--- config.mk ---
export PLATFORM = asap7
export DESIGN_NAME = fp_recip_issue
export DESIGN_NICKNAME = d
export VERILOG_FILES = /design/src/rtl/fp_pkg.sv /design/src/rtl/fp_recip_pack.sv /design/src/rtl/fp_recip_issue.sv
export SDC_FILE = /design/constraint.sdc
export NUM_CORES = 1
export LEC_CHECK = 0
export ABC_AREA = 1
export BUFFER_PORTS_ARGS = -buffer_cell BUFx2_ASAP7_75t_R
export CORE_MARGIN = 2
export CORE_UTILIZATION = 57
export CORNER = BC
export CTS_CLUSTER_DIAMETER = 40
export DETAILED_ROUTE_END_ITERATION = 7
export GPL_TIMING_DRIVEN = 0
export PLACE_DENSITY = 0.87
export SLEW_MARGIN = 20
export SYNTH_ARGS = -nofsm -noshare
export SYNTH_HDL_FRONTEND = slang
export SYNTH_HIERARCHICAL = 1
export SYNTH_MINIMUM_KEEP_SIZE = 0
export SYNTH_SLANG_ARGS = --single-unit
--- constraint.sdc ---
# times in ps, capacitances in fF
create_clock -name CLK -period 430 [get_ports CLK]
set_input_delay 21.5 -clock CLK [delete_from_list [all_inputs] [get_ports CLK]]
set_output_delay 21.5 -clock CLK [all_outputs]
set_load 3 [all_outputs]
--- src/rtl/fp_pkg.sv ---
// fp_pkg: shared IEEE-754 single-precision field constants, encodings, FSM state and operand classes
package fp_pkg;
    localparam int EXP_W = 8;
    localparam int FRAC_W = 23;
    localparam int BIAS = 127;
    localparam logic [31:0] QNAN = 32'h7FC0_0000;
    localparam logic [31:0] PINF = 32'h7F80_0000;
    localparam int FLAG_INV = 2;
    localparam int FLAG_DBZ = 1;
    localparam int FLAG_UF = 0;
    typedef enum logic [1:0] {IDLE, RUN, DONE} state_e;
    typedef enum logic [2:0] {CLS_CORE, CLS_NAN, CLS_INF, CLS_ZERO, CLS_POW2} cls_e;
    // Denormals fall into CLS_ZERO: they are flushed before taking the reciprocal.
    function automatic cls_e classify(input logic [EXP_W-1:0] e, input logic [FRAC_W-1:0] f);
        if (e == '1) return (f != '0) ? CLS_NAN : CLS_INF;
        if (e == '0) return CLS_ZERO;
        return (f == '0) ? CLS_POW2 : CLS_CORE;
    endfunction
endpackage

--- src/rtl/fp_recip_pack.sv ---
// fp_recip_pack: renormalises a 1.(WL-1) reciprocal mantissa and packs the IEEE-754 result and flags.
module fp_recip_pack
    import fp_pkg::*;
#(
    parameter int WL = 24
) (
    input  logic              sign_i,
    input  logic [EXP_W-1:0]  exp_i,
    input  logic [WL-1:0]     mant_i,
    input  cls_e              cls_i,
    output logic [31:0]       data_o,
    output logic [2:0]        flags_o
);
    localparam logic signed [9:0] E_TOP = 10'(2 * BIAS);
    logic [WL-1:0] ext;
    logic signed [9:0] e_pow2, e_res;
    logic [FRAC_W-1:0] f_res;
    // ext holds the mantissa shifted left by one, so both renormalisation cases slice the same vector.
    always_comb begin
        ext = {mant_i[WL-2:0], 1'b0};
        e_pow2 = E_TOP - $signed({2'b00, exp_i});
        e_res = (cls_i == CLS_POW2 || mant_i[WL-1]) ? e_pow2 : e_pow2 - 10'sd1;
        f_res = (cls_i == CLS_POW2) ? '0 : (mant_i[WL-1] ? ext[WL-1 -: FRAC_W] : ext[WL-2 -: FRAC_W]);
        data_o = '0;
        flags_o = '0;
        case (cls_i)
            CLS_NAN: begin
                data_o = QNAN;
                flags_o[FLAG_INV] = 1'b1;
            end
            CLS_INF: data_o = {sign_i, 31'b0};
            CLS_ZERO: begin
                data_o = PINF | {sign_i, 31'b0};
                flags_o[FLAG_DBZ] = 1'b1;
            end
            default: begin
                data_o = (e_res <= 10'sd0) ? {sign_i, 31'b0} : {sign_i, e_res[7:0], f_res};
                flags_o[FLAG_UF] = (e_res <= 10'sd0);
            end
        endcase
    end
endmodule

--- src/rtl/fp_recip_issue.sv ---
// fp_recip_issue: single-precision 1/x front/back end around a multicycle reciprocal mantissa core.
// Specials and exact powers of two bypass the core; one operation in flight.
module fp_recip_issue
    import fp_pkg::*;
#(
    parameter int WL = 24,
    parameter int CORE_LAT = 4
) (
    input  logic          CLK,
    input  logic          RST,
    input  logic          CE,
    input  logic          in_valid,
    output logic          in_ready,
    input  logic [31:0]   in_data,
    output logic          out_valid,
    input  logic          out_ready,
    output logic [31:0]   out_data,
    output logic [2:0]    out_flags,
    output logic [WL-1:0] core_din,
    input  logic [WL-1:0] core_dout,
    output logic          core_nrst,
    output logic          core_ce
);
    localparam int PAD = WL - 24;
    localparam logic [3:0] LAST = 4'(CORE_LAT - 1);
    state_e state_q;
    logic [3:0] cnt_q;
    logic [WL-1:0] core_din_q;
    logic [31:0] out_data_q;
    logic [2:0] out_flags_q;
    logic sign_q;
    logic [EXP_W-1:0] exp_q;
    cls_e in_cls, pk_cls;
    logic pk_sign;
    logic [EXP_W-1:0] pk_exp;
    logic [31:0] pk_data;
    logic [2:0] pk_flags;
    assign in_cls = classify(in_data[30:23], in_data[22:0]);
    // The packer sees the incoming operand in IDLE and the latched one while the core runs.
    assign pk_cls = (state_q == RUN) ? CLS_CORE : in_cls;
    assign pk_sign = (state_q == RUN) ? sign_q : in_data[31];
    assign pk_exp = (state_q == RUN) ? exp_q : in_data[30:23];
    fp_recip_pack #(.WL(WL)) u_pack (
        .sign_i (pk_sign),
        .exp_i  (pk_exp),
        .mant_i (core_dout),
        .cls_i  (pk_cls),
        .data_o (pk_data),
        .flags_o(pk_flags)
    );
    always_ff @(posedge CLK) begin
        if (RST) begin
            state_q <= IDLE;
            cnt_q <= '0;
            core_din_q <= '0;
            out_data_q <= '0;
            out_flags_q <= '0;
            sign_q <= 1'b0;
            exp_q <= '0;
        end else if (CE) begin
            case (state_q)
                IDLE: if (in_valid) begin
                    sign_q <= in_data[31];
                    exp_q <= in_data[30:23];
                    if (in_cls == CLS_CORE) begin
                        core_din_q <= WL'({1'b1, in_data[22:0]}) << PAD;
                        cnt_q <= '0;
                        state_q <= RUN;
                    end else begin
                        out_data_q <= pk_data;
                        out_flags_q <= pk_flags;
                        state_q <= DONE;
                    end
                end
                RUN: begin
                    cnt_q <= cnt_q + 4'd1;
                    if (cnt_q == LAST) begin
                        out_data_q <= pk_data;
                        out_flags_q <= pk_flags;
                        state_q <= DONE;
                    end
                end
                DONE: if (out_ready) state_q <= IDLE;
                default: state_q <= IDLE;
            endcase
        end
    end
    assign in_ready = (state_q == IDLE);
    assign out_valid = (state_q == DONE);
    assign out_data = out_data_q;
    assign out_flags = out_flags_q;
    assign core_din = core_din_q;
    // The core is only released while it is computing, so bypass results never wake it.
    assign core_nrst = (state_q == RUN) && !RST;
    assign core_ce = CE;
endmodule

==> results of run 1 <==
[cells by family after synthesis]
group | after synthesis | synth area share
AO/OA/AOI/OAI | 140 | 0.192
XOR/XNOR | 9 | 0.0185
buffers and inverters | 157 | 0.116
flip-flops | 74 | 0.269
AND/OR/NAND/NOR | 287 | 0.405
[flip-flops by register name, summed over array words and instances (netlist names)]
name,cells
out_data,32
state_q,2
sign_q,1
cnt_q,4
core_din,24
exp_q,8
out_flags,3
[through the flow]
stage               std cells  total power, mW  instance area, µm²
finish                    937            0.729                97.0
global route              937            0.749                97.0
global placement          875            0.535                91.8
floorplan                 667            0.491                80.4
CTS                       937            0.730                97.0
detailed placement        875            0.538                91.8
[final cells by class]
cell class	count	area, µm²
Multi-Input combinational cell	436	49.4
Inverter	120	5.34
Buffer	37	3.99
Tap cell	86	2.51
Sequential cell	74	21.6
Clock inverter	3	0.248
Timing Repair Buffer	169	12.3
Clock buffer	12	1.55
Fill cell	658	39.7
[layer usage]
layer	share of wire	wire (µm)	track usage
M2	0.38	637	0.178
M3	0.47	784	0.165
M4	0.10	167	0.0348
M5	0.052	87	0.0312
M6	0	0	0
M7	0	0	0
[worst min-delay path, delay by kind of cell]
family                 cells  cell delay (ps)
buffers and inverters      2               25
AO/OA/AOI/OAI              1                9
AND/OR/NAND/NOR            1                7
[power breakdown]
part | internal (mW) | switching, mW | leakage, nW
Sequential | 0.282 | 0.00956 | 12.1
Clock | 0.0935 | 0.0976 | 1.45
Combinational | 0.116 | 0.131 | 50.4
[worst paths after layout]
check | end | slack [ps]
hold / removal | core_din[19] | 2
setup / recovery | out_data[13] | 63
hold reg to reg | core_din[23] | 37
setup reg to reg | out_data[13] | 63
[layout by cell type (no fill, tap or decap), types with 14 or more instances in the layout]
cell type / instances
AND2x2: 41
AND2x4: 25
AO21x1: 24
BUFx2: 191
DFFHQNx1: 74
INVx1: 116
NAND2x1: 62
NOR2x1: 75
NOR2x2: 39
NOR3x1: 15
OA21x2: 14
OAI21x1: 78
==> flow_summary.json, run 1 <==
{
  "ys_seq_elements": 74,
  "rsz0062_at_grt": "false",
  "numPortBuffers": 122,
  "dieArea_um2": 252,
  "nets": 908,
  "h-tree-depth": 3,
  "critical-path-max-stage-delay_ps": 40,
  "grt_pass1_wl_mm": 2.73,
  "ios": 124,
  "diodes": 0,
  "finalHoldViolCount": 0,
  "finClkSkew_ps": 3.02,
  "wl_mm": 1.68,
  "grtUsageTotal": 0.0837,
  "crit_family": "buffers and inverters",
  "root_buffer": "BUFx4",
  "crit_path_top_delay_cell": "DFFHQNx1",
  "vias": 5735,
  "die_height_um": 15.9,
  "grt_pass1_vias": 5741,
  "yosysTopAreaCellShare": 0.269,
  "core_um2": 137,
  "cts_inserted_buffers": 9,
  "report.final.slew_viol_count": 0,
  "cp.required_ps": 470,
  "final_antenna_net_count": 0,
  "postCtsHoldBufs": 47,
  "setup.worst_path.end_class": "register",
  "r2r-start": "state_q[1]",
  "drcViolationCount": 0,
  "clk_pin_slew_ps": 18,
  "drive_gt1_frac": 0.444,
  "r2r_cells": 20,
  "maxCapViolations": 0,
  "wl_per_cell_um": 1.79,
  "gp_congestion": 0.563,
  "critPathLaunch": "state_q[1]",
  "synth_flop_cell": "DFFHQNx1",
  "dpl_worst_slack_ps": 64.8,
  "hold_path_class": "primary input to register",
  "gr-total-overflow": 0,
  "timing.hold.ws_ps": 1.81,
  "timing.fmax_ghz": 2.72,
  "cp_cell_sequence": "BUFx6f, INVx4, NOR2x2, BUFx2, NOR2x1, AO21x1, BUFx6f, NAND2x2, NOR2x1, XOR2x2, NOR3x1, INVx2, NOR2x1, OAI21x1, OAI21x1, BUFx6f, BUFx12f, NOR3x2, OAI21x1, NOR2x2",
  "synth.most_common_cell": "INVx1",
  "setup_ws_ps": 62.6,
  "cts.sinks": 74,
  "cp.depth": 20,
  "postLayoutCoreUtil": 0.710,
  "clk_path_buf_depth": 2,
  "yosysSeqAreaShare": 0.269,
  "syn2layout_area_growth_pct": 20.7,
  "path_class": "register to register",
  "holdCritStartpoint": "in_data[19]",
  "yosysTopAreaCell": "DFFHQNx1",
  "cts_tree": "built",
  "peakVddDrop_uv": 2900,
  "power.density_nw_per_um2": 7520,
  "syn_avg_cell_area_um2": 0.120,
  "dr.pass1.iters": 3,
  "ctsResizeCount": 0,
  "worst-path-max-fanout": 10,
  "ys_top_cells_by_count": "INVx1, OAI21x1, NOR2x1",
  "synthesis.nets": 728,
  "syn_area_um2": 80.4,
  "p_leak_nw": 63.9,
  "dpl.hpwl_mm": 1.33,
  "status": "finished clean",
  "worstMarginPinSlew_ps": 75.7,
  "synth_cells": 667,
  "startpoint_type": "register",
  "path_buf_inv": 7,
  "via_per_inst": 6.12,
  "finalCritPeriodShare": 0.855,
  "start_util": 0.588,
  "drtIter0Drc": 121,
  "setup_violations": 0,
  "grt_max_degree": 13,
  "layout_min_cycle_time_ps": 367,
  "setup_tns_ps": 0,
  "clk_latency_ps": 48,
  "cts_setup_buffers": 0,
  "synthDistinctLibCells": 30,
  "ys.warnings.count": 33,
  "crit_arrival_ps": 407,
  "max_slew_margin": 0.764,
  "async_reset_ff_frac": 0,
  "rows": 43,
  "synth_area_leaders": "DFFHQNx1, OAI21x1, NOR2x1",
  "min_path_cells": 4,
  "fp.dieW_um": 15.9
}
Note: power is estimated with default switching activity, not from simulation.
==> inputs of run 2 (changes only) <==
--- a/config.mk
+++ b/config.mk
@@ -5,10 +5,9 @@
 export SDC_FILE = /design/constraint.sdc
 export NUM_CORES = 1
 export LEC_CHECK = 0
-export ABC_AREA = 1
 export BUFFER_PORTS_ARGS = -buffer_cell BUFx2_ASAP7_75t_R
 export CORE_MARGIN = 2
-export CORE_UTILIZATION = 57
+export CORE_UTILIZATION = 56
 export CORNER = BC
 export CTS_CLUSTER_DIAMETER = 40
 export DETAILED_ROUTE_END_ITERATION = 7
==> flow_summary.json, run 2 <==
{
  "synth_area_leaders": "DFFHQNx1, OA211x2, AOI211x1",
  "cts.sinks": 74,
  "yosysTopAreaCell": "DFFHQNx1",
  "dieArea_um2": 228,
  "report.final.slew_viol_count": 0,
  "synth_comb_area_leader": "compound AO/OA/AOI/OAI gates",
  "vias": 5604,
  "path_class": "primary input to register",
  "via_per_inst": 7.07,
  "p_sw_mw": 0.220,
  "dpl.hpwl_mm": 1.30,
  "pwr-share-seq": 0.416,
  "cts_setup_buffers": 0,
  "stdcell_area_um2": 82.9,
  "setup_violations": 0,
  "drive_gt1_frac": 0.475,
  "cp_cell_sequence": "BUFx2, OR4x1, OR5x1, NOR3x1, BUFx3, BUFx2, OR2x2, AND3x1, NOR2x2, AO21x2, AND2x2, OR4x1, OA21x2, AND3x4, BUFx12f, AND2x4, AND2x2, OA211x2, AO21x2",
  "numPortBuffers": 122,
  "worst-path-max-fanout": 10,
  "startpoint_type": "primary input",
  "power.internal_mw": 0.503,
  "start_util": 0.580,
  "fp.dieW_um": 15.1,
  "gp_congestion": 0.566,
  "synthAdderAreaFrac": 0,
  "wl_per_cell_um": 2.07,
  "synth_cells": 566,
  "finalHoldViolCount": 0,
  "ys.warnings.count": 33,
  "min_path_cells": 3,
  "h-tree-depth": 3,
  "grt_pass1_vias": 5256,
  "root_buffer": "BUFx4",
  "wl_mm": 1.64,
  "clk_path_buf_depth": 2,
  "yosysSeqAreaShare": 0.312,
  "dr.pass1.iters": 4,
  "combPwrFrac": 0.305,
  "critical-path-max-stage-delay_ps": 40,
  "crit_family": "simple AND/OR/NAND/NOR gates",
  "final_antenna_net_count": 0,
  "peakVddDrop_uv": 4250,
  "worstMarginPinSlew_ps": 73.2,
  "postLayoutCoreUtil": 0.697,
  "ys_seq_elements": 74,
  "cp.required_ps": 474,
  "yosysTopAreaCellShare": 0.313,
  "ios": 124,
  "timing.fmax_ghz": 2.46,
  "drtIter0Drc": 151,
  "finClkSkew_ps": 2.86,
  "cts_tree": "built",
  "synth-compound-area-share": 0.301,
  "maxCapViolations": 0,
  "die_height_um": 15.1,
  "status": "finished clean",
  "ys_top_cells_by_count": "INVx1, DFFHQNx1, OA211x2",
  "grt_pass1_wl_mm": 2.61,
  "r2r_cells": 17,
  "setup_tns_ps": 0,
  "async_reset_ff_frac": 0,
  "grt_max_degree": 13,
  "rows": 40,
  "syn_area_um2": 69.1,
  "clk_latency_ps": 47,
  "fin_total_pwr_mw": 0.723,
  "syn2layout_area_growth_pct": 20.1,
  "p_leak_nw": 54.2,
  "synth_flop_cell": "DFFHQNx1",
  "clk_pin_slew_ps": 17,
  "power.density_nw_per_um2": 8720,
  "grtUsageTotal": 0.0856,
  "cp.depth": 19,
  "synth.most_common_cell": "INVx1",
  "max_slew_margin": 0.771,
  "synthesis.nets": 627,
  "synthDistinctLibCells": 39,
  "cts_inserted_buffers": 9,
  "placed_cells": 768,
  "crit_path_top_delay_cell": "OR5x1",
  "path_buf_inv": 4,
  "rsz0062_at_grt": "false",
  "drcViolationCount": 0,
  "hold_path_class": "primary input to register",
  "syn_avg_cell_area_um2": 0.122,
  "nets": 770,
  "gr-total-overflow": 0,
  "synth-xor-area-share": 0.0213,
  "yosys.area_share.simple": 0.235,
  "final_common_cell": "BUFx2",
  "setup.worst_path.end_class": "register",
  "layout_min_cycle_time_ps": 407,
  "final_cells": 793,
  "swShare": 0.304,
  "placedInstanceArea_um2": 80.3,
  "clock_power_share": 0.279,
  "crit_arrival_ps": 450,
  "finalCritPeriodShare": 0.946,
  "mostFrequentLayoutCells": "BUFx2, INVx1, DFFHQNx1",
  "largest_register_ffs": 32,
  "core_um2": 119,
  "diodes": 0
}
## run 2: cell count changes after synthesis, moves of 32 or more
cell      change
NOR2x1       -62
OA211x2      +60
OAI21x1      -76
NOR2x2       -38
OR4x1        +32
AOI211x1     +35
NAND2x1      -41
## run 2: cell type report
class                   instances  area [µm²]
flip-flops and latches         74        21.6
clock inverters                 3       0.219
multi-input cells             336        38.5
clock buffers                  12        1.71
fillers                       637        36.0
plain buffers                  49        4.32
well taps                      80        2.33
repair buffers                132        9.62
inverters                     107        4.68
## run 2: cell families after synthesis
group,count (synthesis)
xor+xnor,9
flops,74
simple gates,156
compound gates,171
buf+inv,156
## run 2: timing repair
item | 4_1_cts | 5_1_grt
resized for setup | 0 | 0
hold buffers | 10 | 0
endpoints found under the hold margin | 10 | 0
## run 2: final timing paths
check	startpoint	endpoint	slack [ps]
hold reg to reg	out_data[22]	out_data[22]	40
hold / removal	in_data[31]	sign_q	7
setup reg to reg	state_q[0]	out_data[13]	24
setup / recovery	in_data[2]	out_data[13]	23
## run 2: worst min-delay path, cell delays in order
cell	delay [ps]
BUFx2	10
BUFx2	13
OA211x2	21
## run 2: metal layers
metal  GRT usage  up-vias  wire length [µm]
M1             -     2233                 -
M3         0.160      390               738
M6             0        0                 0
M5        0.0260        0                55
M7             0        -                 0
M4        0.0462       59               243
M2         0.187     2922               604
## run 2: power by group through the flow
| stage | logic (mW) | clock network (mW) | registers [mW] |
|---|---|---|---|
| 2_1_floorplan | 0.166 | 0 | 0.310 |
| 3_3_place_gp | 0.215 | 0 | 0.311 |
| 3_5_place_dp | 0.218 | 0 | 0.311 |
| 4_1_cts | 0.221 | 0.202 | 0.301 |
| 5_1_grt | 0.230 | 0.209 | 0.302 |
| 6_report | 0.221 | 0.201 | 0.301 |
## run 2: through the flow
step	hold WS [ps]	worst slack, ps
6_report	6.97	23.4
2_1_floorplan	30.6	16.8
5_1_grt	5.33	12.8
4_1_cts	5.39	27.9
3_3_place_gp	40.2	-19.9
3_5_place_dp	40.1	-22.7
==> inputs of run 3 (changes only) <==
--- a/config.mk
+++ b/config.mk
@@ -7,12 +7,12 @@
 export LEC_CHECK = 0
 export BUFFER_PORTS_ARGS = -buffer_cell BUFx2_ASAP7_75t_R
 export CORE_MARGIN = 2
-export CORE_UTILIZATION = 56
+export CORE_UTILIZATION = 50
 export CORNER = BC
 export CTS_CLUSTER_DIAMETER = 40
 export DETAILED_ROUTE_END_ITERATION = 7
 export GPL_TIMING_DRIVEN = 0
-export PLACE_DENSITY = 0.87
+export PLACE_DENSITY = 0.79
 export SLEW_MARGIN = 20
 export SYNTH_ARGS = -nofsm -noshare
 export SYNTH_HDL_FRONTEND = slang
==> constraint.sdc (replaced) <==
# times in ps, capacitances in fF
create_clock -name CLK -period 365 [get_ports CLK]
set_input_delay 18.25 -clock CLK [delete_from_list [all_inputs] [get_ports CLK]]
set_output_delay 18.25 -clock CLK [all_outputs]
set_load 3 [all_outputs]
==> flow_summary.json, run 3 (synthesis results as in run 2) <==
{
  "nets": 779,
  "peakVddDrop_uv": 3230,
  "ios": 124,
  "cp_cell_sequence": "BUFx6f, INVx3, NAND2x2, BUFx6f, AO21x2, AND4x2, AND4x1, XOR2x1, XNOR2x1, OR3x2, AND3x4, BUFx12f, AND2x4, AND2x2, OA211x2, AO21x2",
  "p_leak_nw": 56.3,
  "report.final.slew_viol_count": 0,
  "largest_register_ffs": 32,
  "status": "finished clean",
  "crit_path_top_delay_cell": "DFFHQNx1",
  "grtUsageTotal": 0.0795,
  "grt_max_degree": 13,
  "grt_pass1_wl_mm": 2.59,
  "worst-path-max-fanout": 10,
  "power.internal_mw": 0.586,
  "gr-total-overflow": 0,
  "dr.pass1.iters": 4,
  "drcViolationCount": 0,
  "fp.dieW_um": 15.8,
  "wl_m2_um": 672,
  "dpl.hpwl_mm": 1.32,
  "swShare": 0.309,
  "max_slew_margin": 0.769,
  "root_buffer": "BUFx4",
  "critical-path-max-stage-delay_ps": 40,
  "setup_tns_ps": 0,
  "postLayoutCoreUtil": 0.640,
  "finalHoldViolCount": 0,
  "setup.worst_path.end_class": "register",
  "numPortBuffers": 122,
  "cp.required_ps": 411,
  "fin_total_pwr_mw": 0.848,
  "timing.fmax_ghz": 2.79,
  "crit_family": "simple AND/OR/NAND/NOR gates",
  "wl_per_cell_um": 2.07,
  "core_um2": 132,
  "cts_tree": "built",
  "finClkSkew_ps": 2.60,
  "path_buf_inv": 4,
  "layout_min_cycle_time_ps": 359,
  "via_per_inst": 7.03,
  "setup_violations": 0,
  "gp_congestion": 0.561,
  "cts_inserted_buffers": 9,
  "pwr-share-seq": 0.419,
  "maxCapViolations": 0,
  "final_antenna_net_count": 0,
  "mostFrequentLayoutCells": "BUFx2, INVx1, DFFHQNx1",
  "p_sw_mw": 0.262,
  "finalCritPeriodShare": 0.983,
  "crit_arrival_ps": 404,
  "clk_latency_ps": 47,
  "clk_path_buf_depth": 2,
  "rsz0062_at_grt": "false",
  "path_class": "register to register",
  "vias": 5669,
  "timing.hold.ws_ps": 3.36,
  "drtIter0Drc": 135,
  "drive_gt1_frac": 0.517,
  "die_height_um": 15.8,
  "dieArea_um2": 248,
  "syn2layout_area_growth_pct": 22.6,
  "wl_mm": 1.67,
  "grt_pass1_vias": 5187,
  "rows": 42,
  "wl_m3_um": 732,
  "final_common_cell": "BUFx2",
  "startpoint_type": "register",
  "power.density_nw_per_um2": 10000,
  "final_cells": 806,
  "clk_pin_slew_ps": 18,
  "placed_cells": 772,
  "combPwrFrac": 0.318,
  "cts.sinks": 74,
  "dr_wl_m4_um": 199,
  "worstMarginPinSlew_ps": 73.9,
  "diodes": 0,
  "h-tree-depth": 3,
  "hold_path_class": "primary input to register",
  "clock_power_share": 0.263,
  "start_util": 0.522
}
[run 3: tightest hold or removal path, delay by kind of cell]
| family | cells | cell delay (ps) |
|---|---|---|
| buffers and inverters | 2 | 24 |
| AO/OA/AOI/OAI | 1 | 21 |
[run 3: metal layers]
metal  up-vias  GRT usage  part of all wire
M4          66     0.0390              0.12
M6           0          0                 0
M2        3006      0.179              0.40
M3         346      0.146              0.44
M1        2251          -                 -
M5           0     0.0258             0.038
M7           -          0                 0
[run 3: timing repair]
item,CTS,global route
endpoints found under the hold margin,10,0
gates resized for setup,13,4
pin swaps,0,6
endpoints found under the setup margin,28,20
setup buffers,0,8
hold buffers,10,0
gates cloned,0,1
[run 3: path summary, 6_finish.rpt]
kind                            depth (start not counted)    startpoint  slack (ps)            to
worst max-delay path                                   16    state_q[0]           6  out_data[13]
worst min-delay path                                    3   in_data[31]           3        sign_q
worst max register to register                         16    state_q[0]           6  out_data[13]
worst min register to register                          1  out_data[24]          40  out_data[24]
[run 3: area by class of cell]
class | count | area (µm²)
Fill cell | 704 | 47.6
Multi-Input combinational cell | 336 | 38.8
Sequential cell | 74 | 21.6
Timing Repair Buffer | 141 | 10.4
Inverter | 107 | 4.99
Buffer | 49 | 4.68
Tap cell | 84 | 2.45
Clock buffer | 12 | 1.55
Clock inverter | 3 | 0.248
[run 3: metrics by stage]
step / instance area, µm² / setup WS (ps)
after floorplan: 69.6 / -18.2
after global placement: 80.9 / -52.8
final: 84.6 / 6.32
after global routing: 84.6 / 0.452
after detailed placement: 80.9 / -54.3
after CTS: 83.7 / 0.871
[run 3: power by group through the flow]
stage	Sequential, mW	Clock [mW]	Combinational (mW)
2_1_floorplan	0.365	0	0.198
3_3_place_gp	0.366	0	0.257
3_5_place_dp	0.366	0	0.260
4_1_cts	0.355	0.227	0.266
5_1_grt	0.356	0.235	0.281
6_report	0.355	0.223	0.270
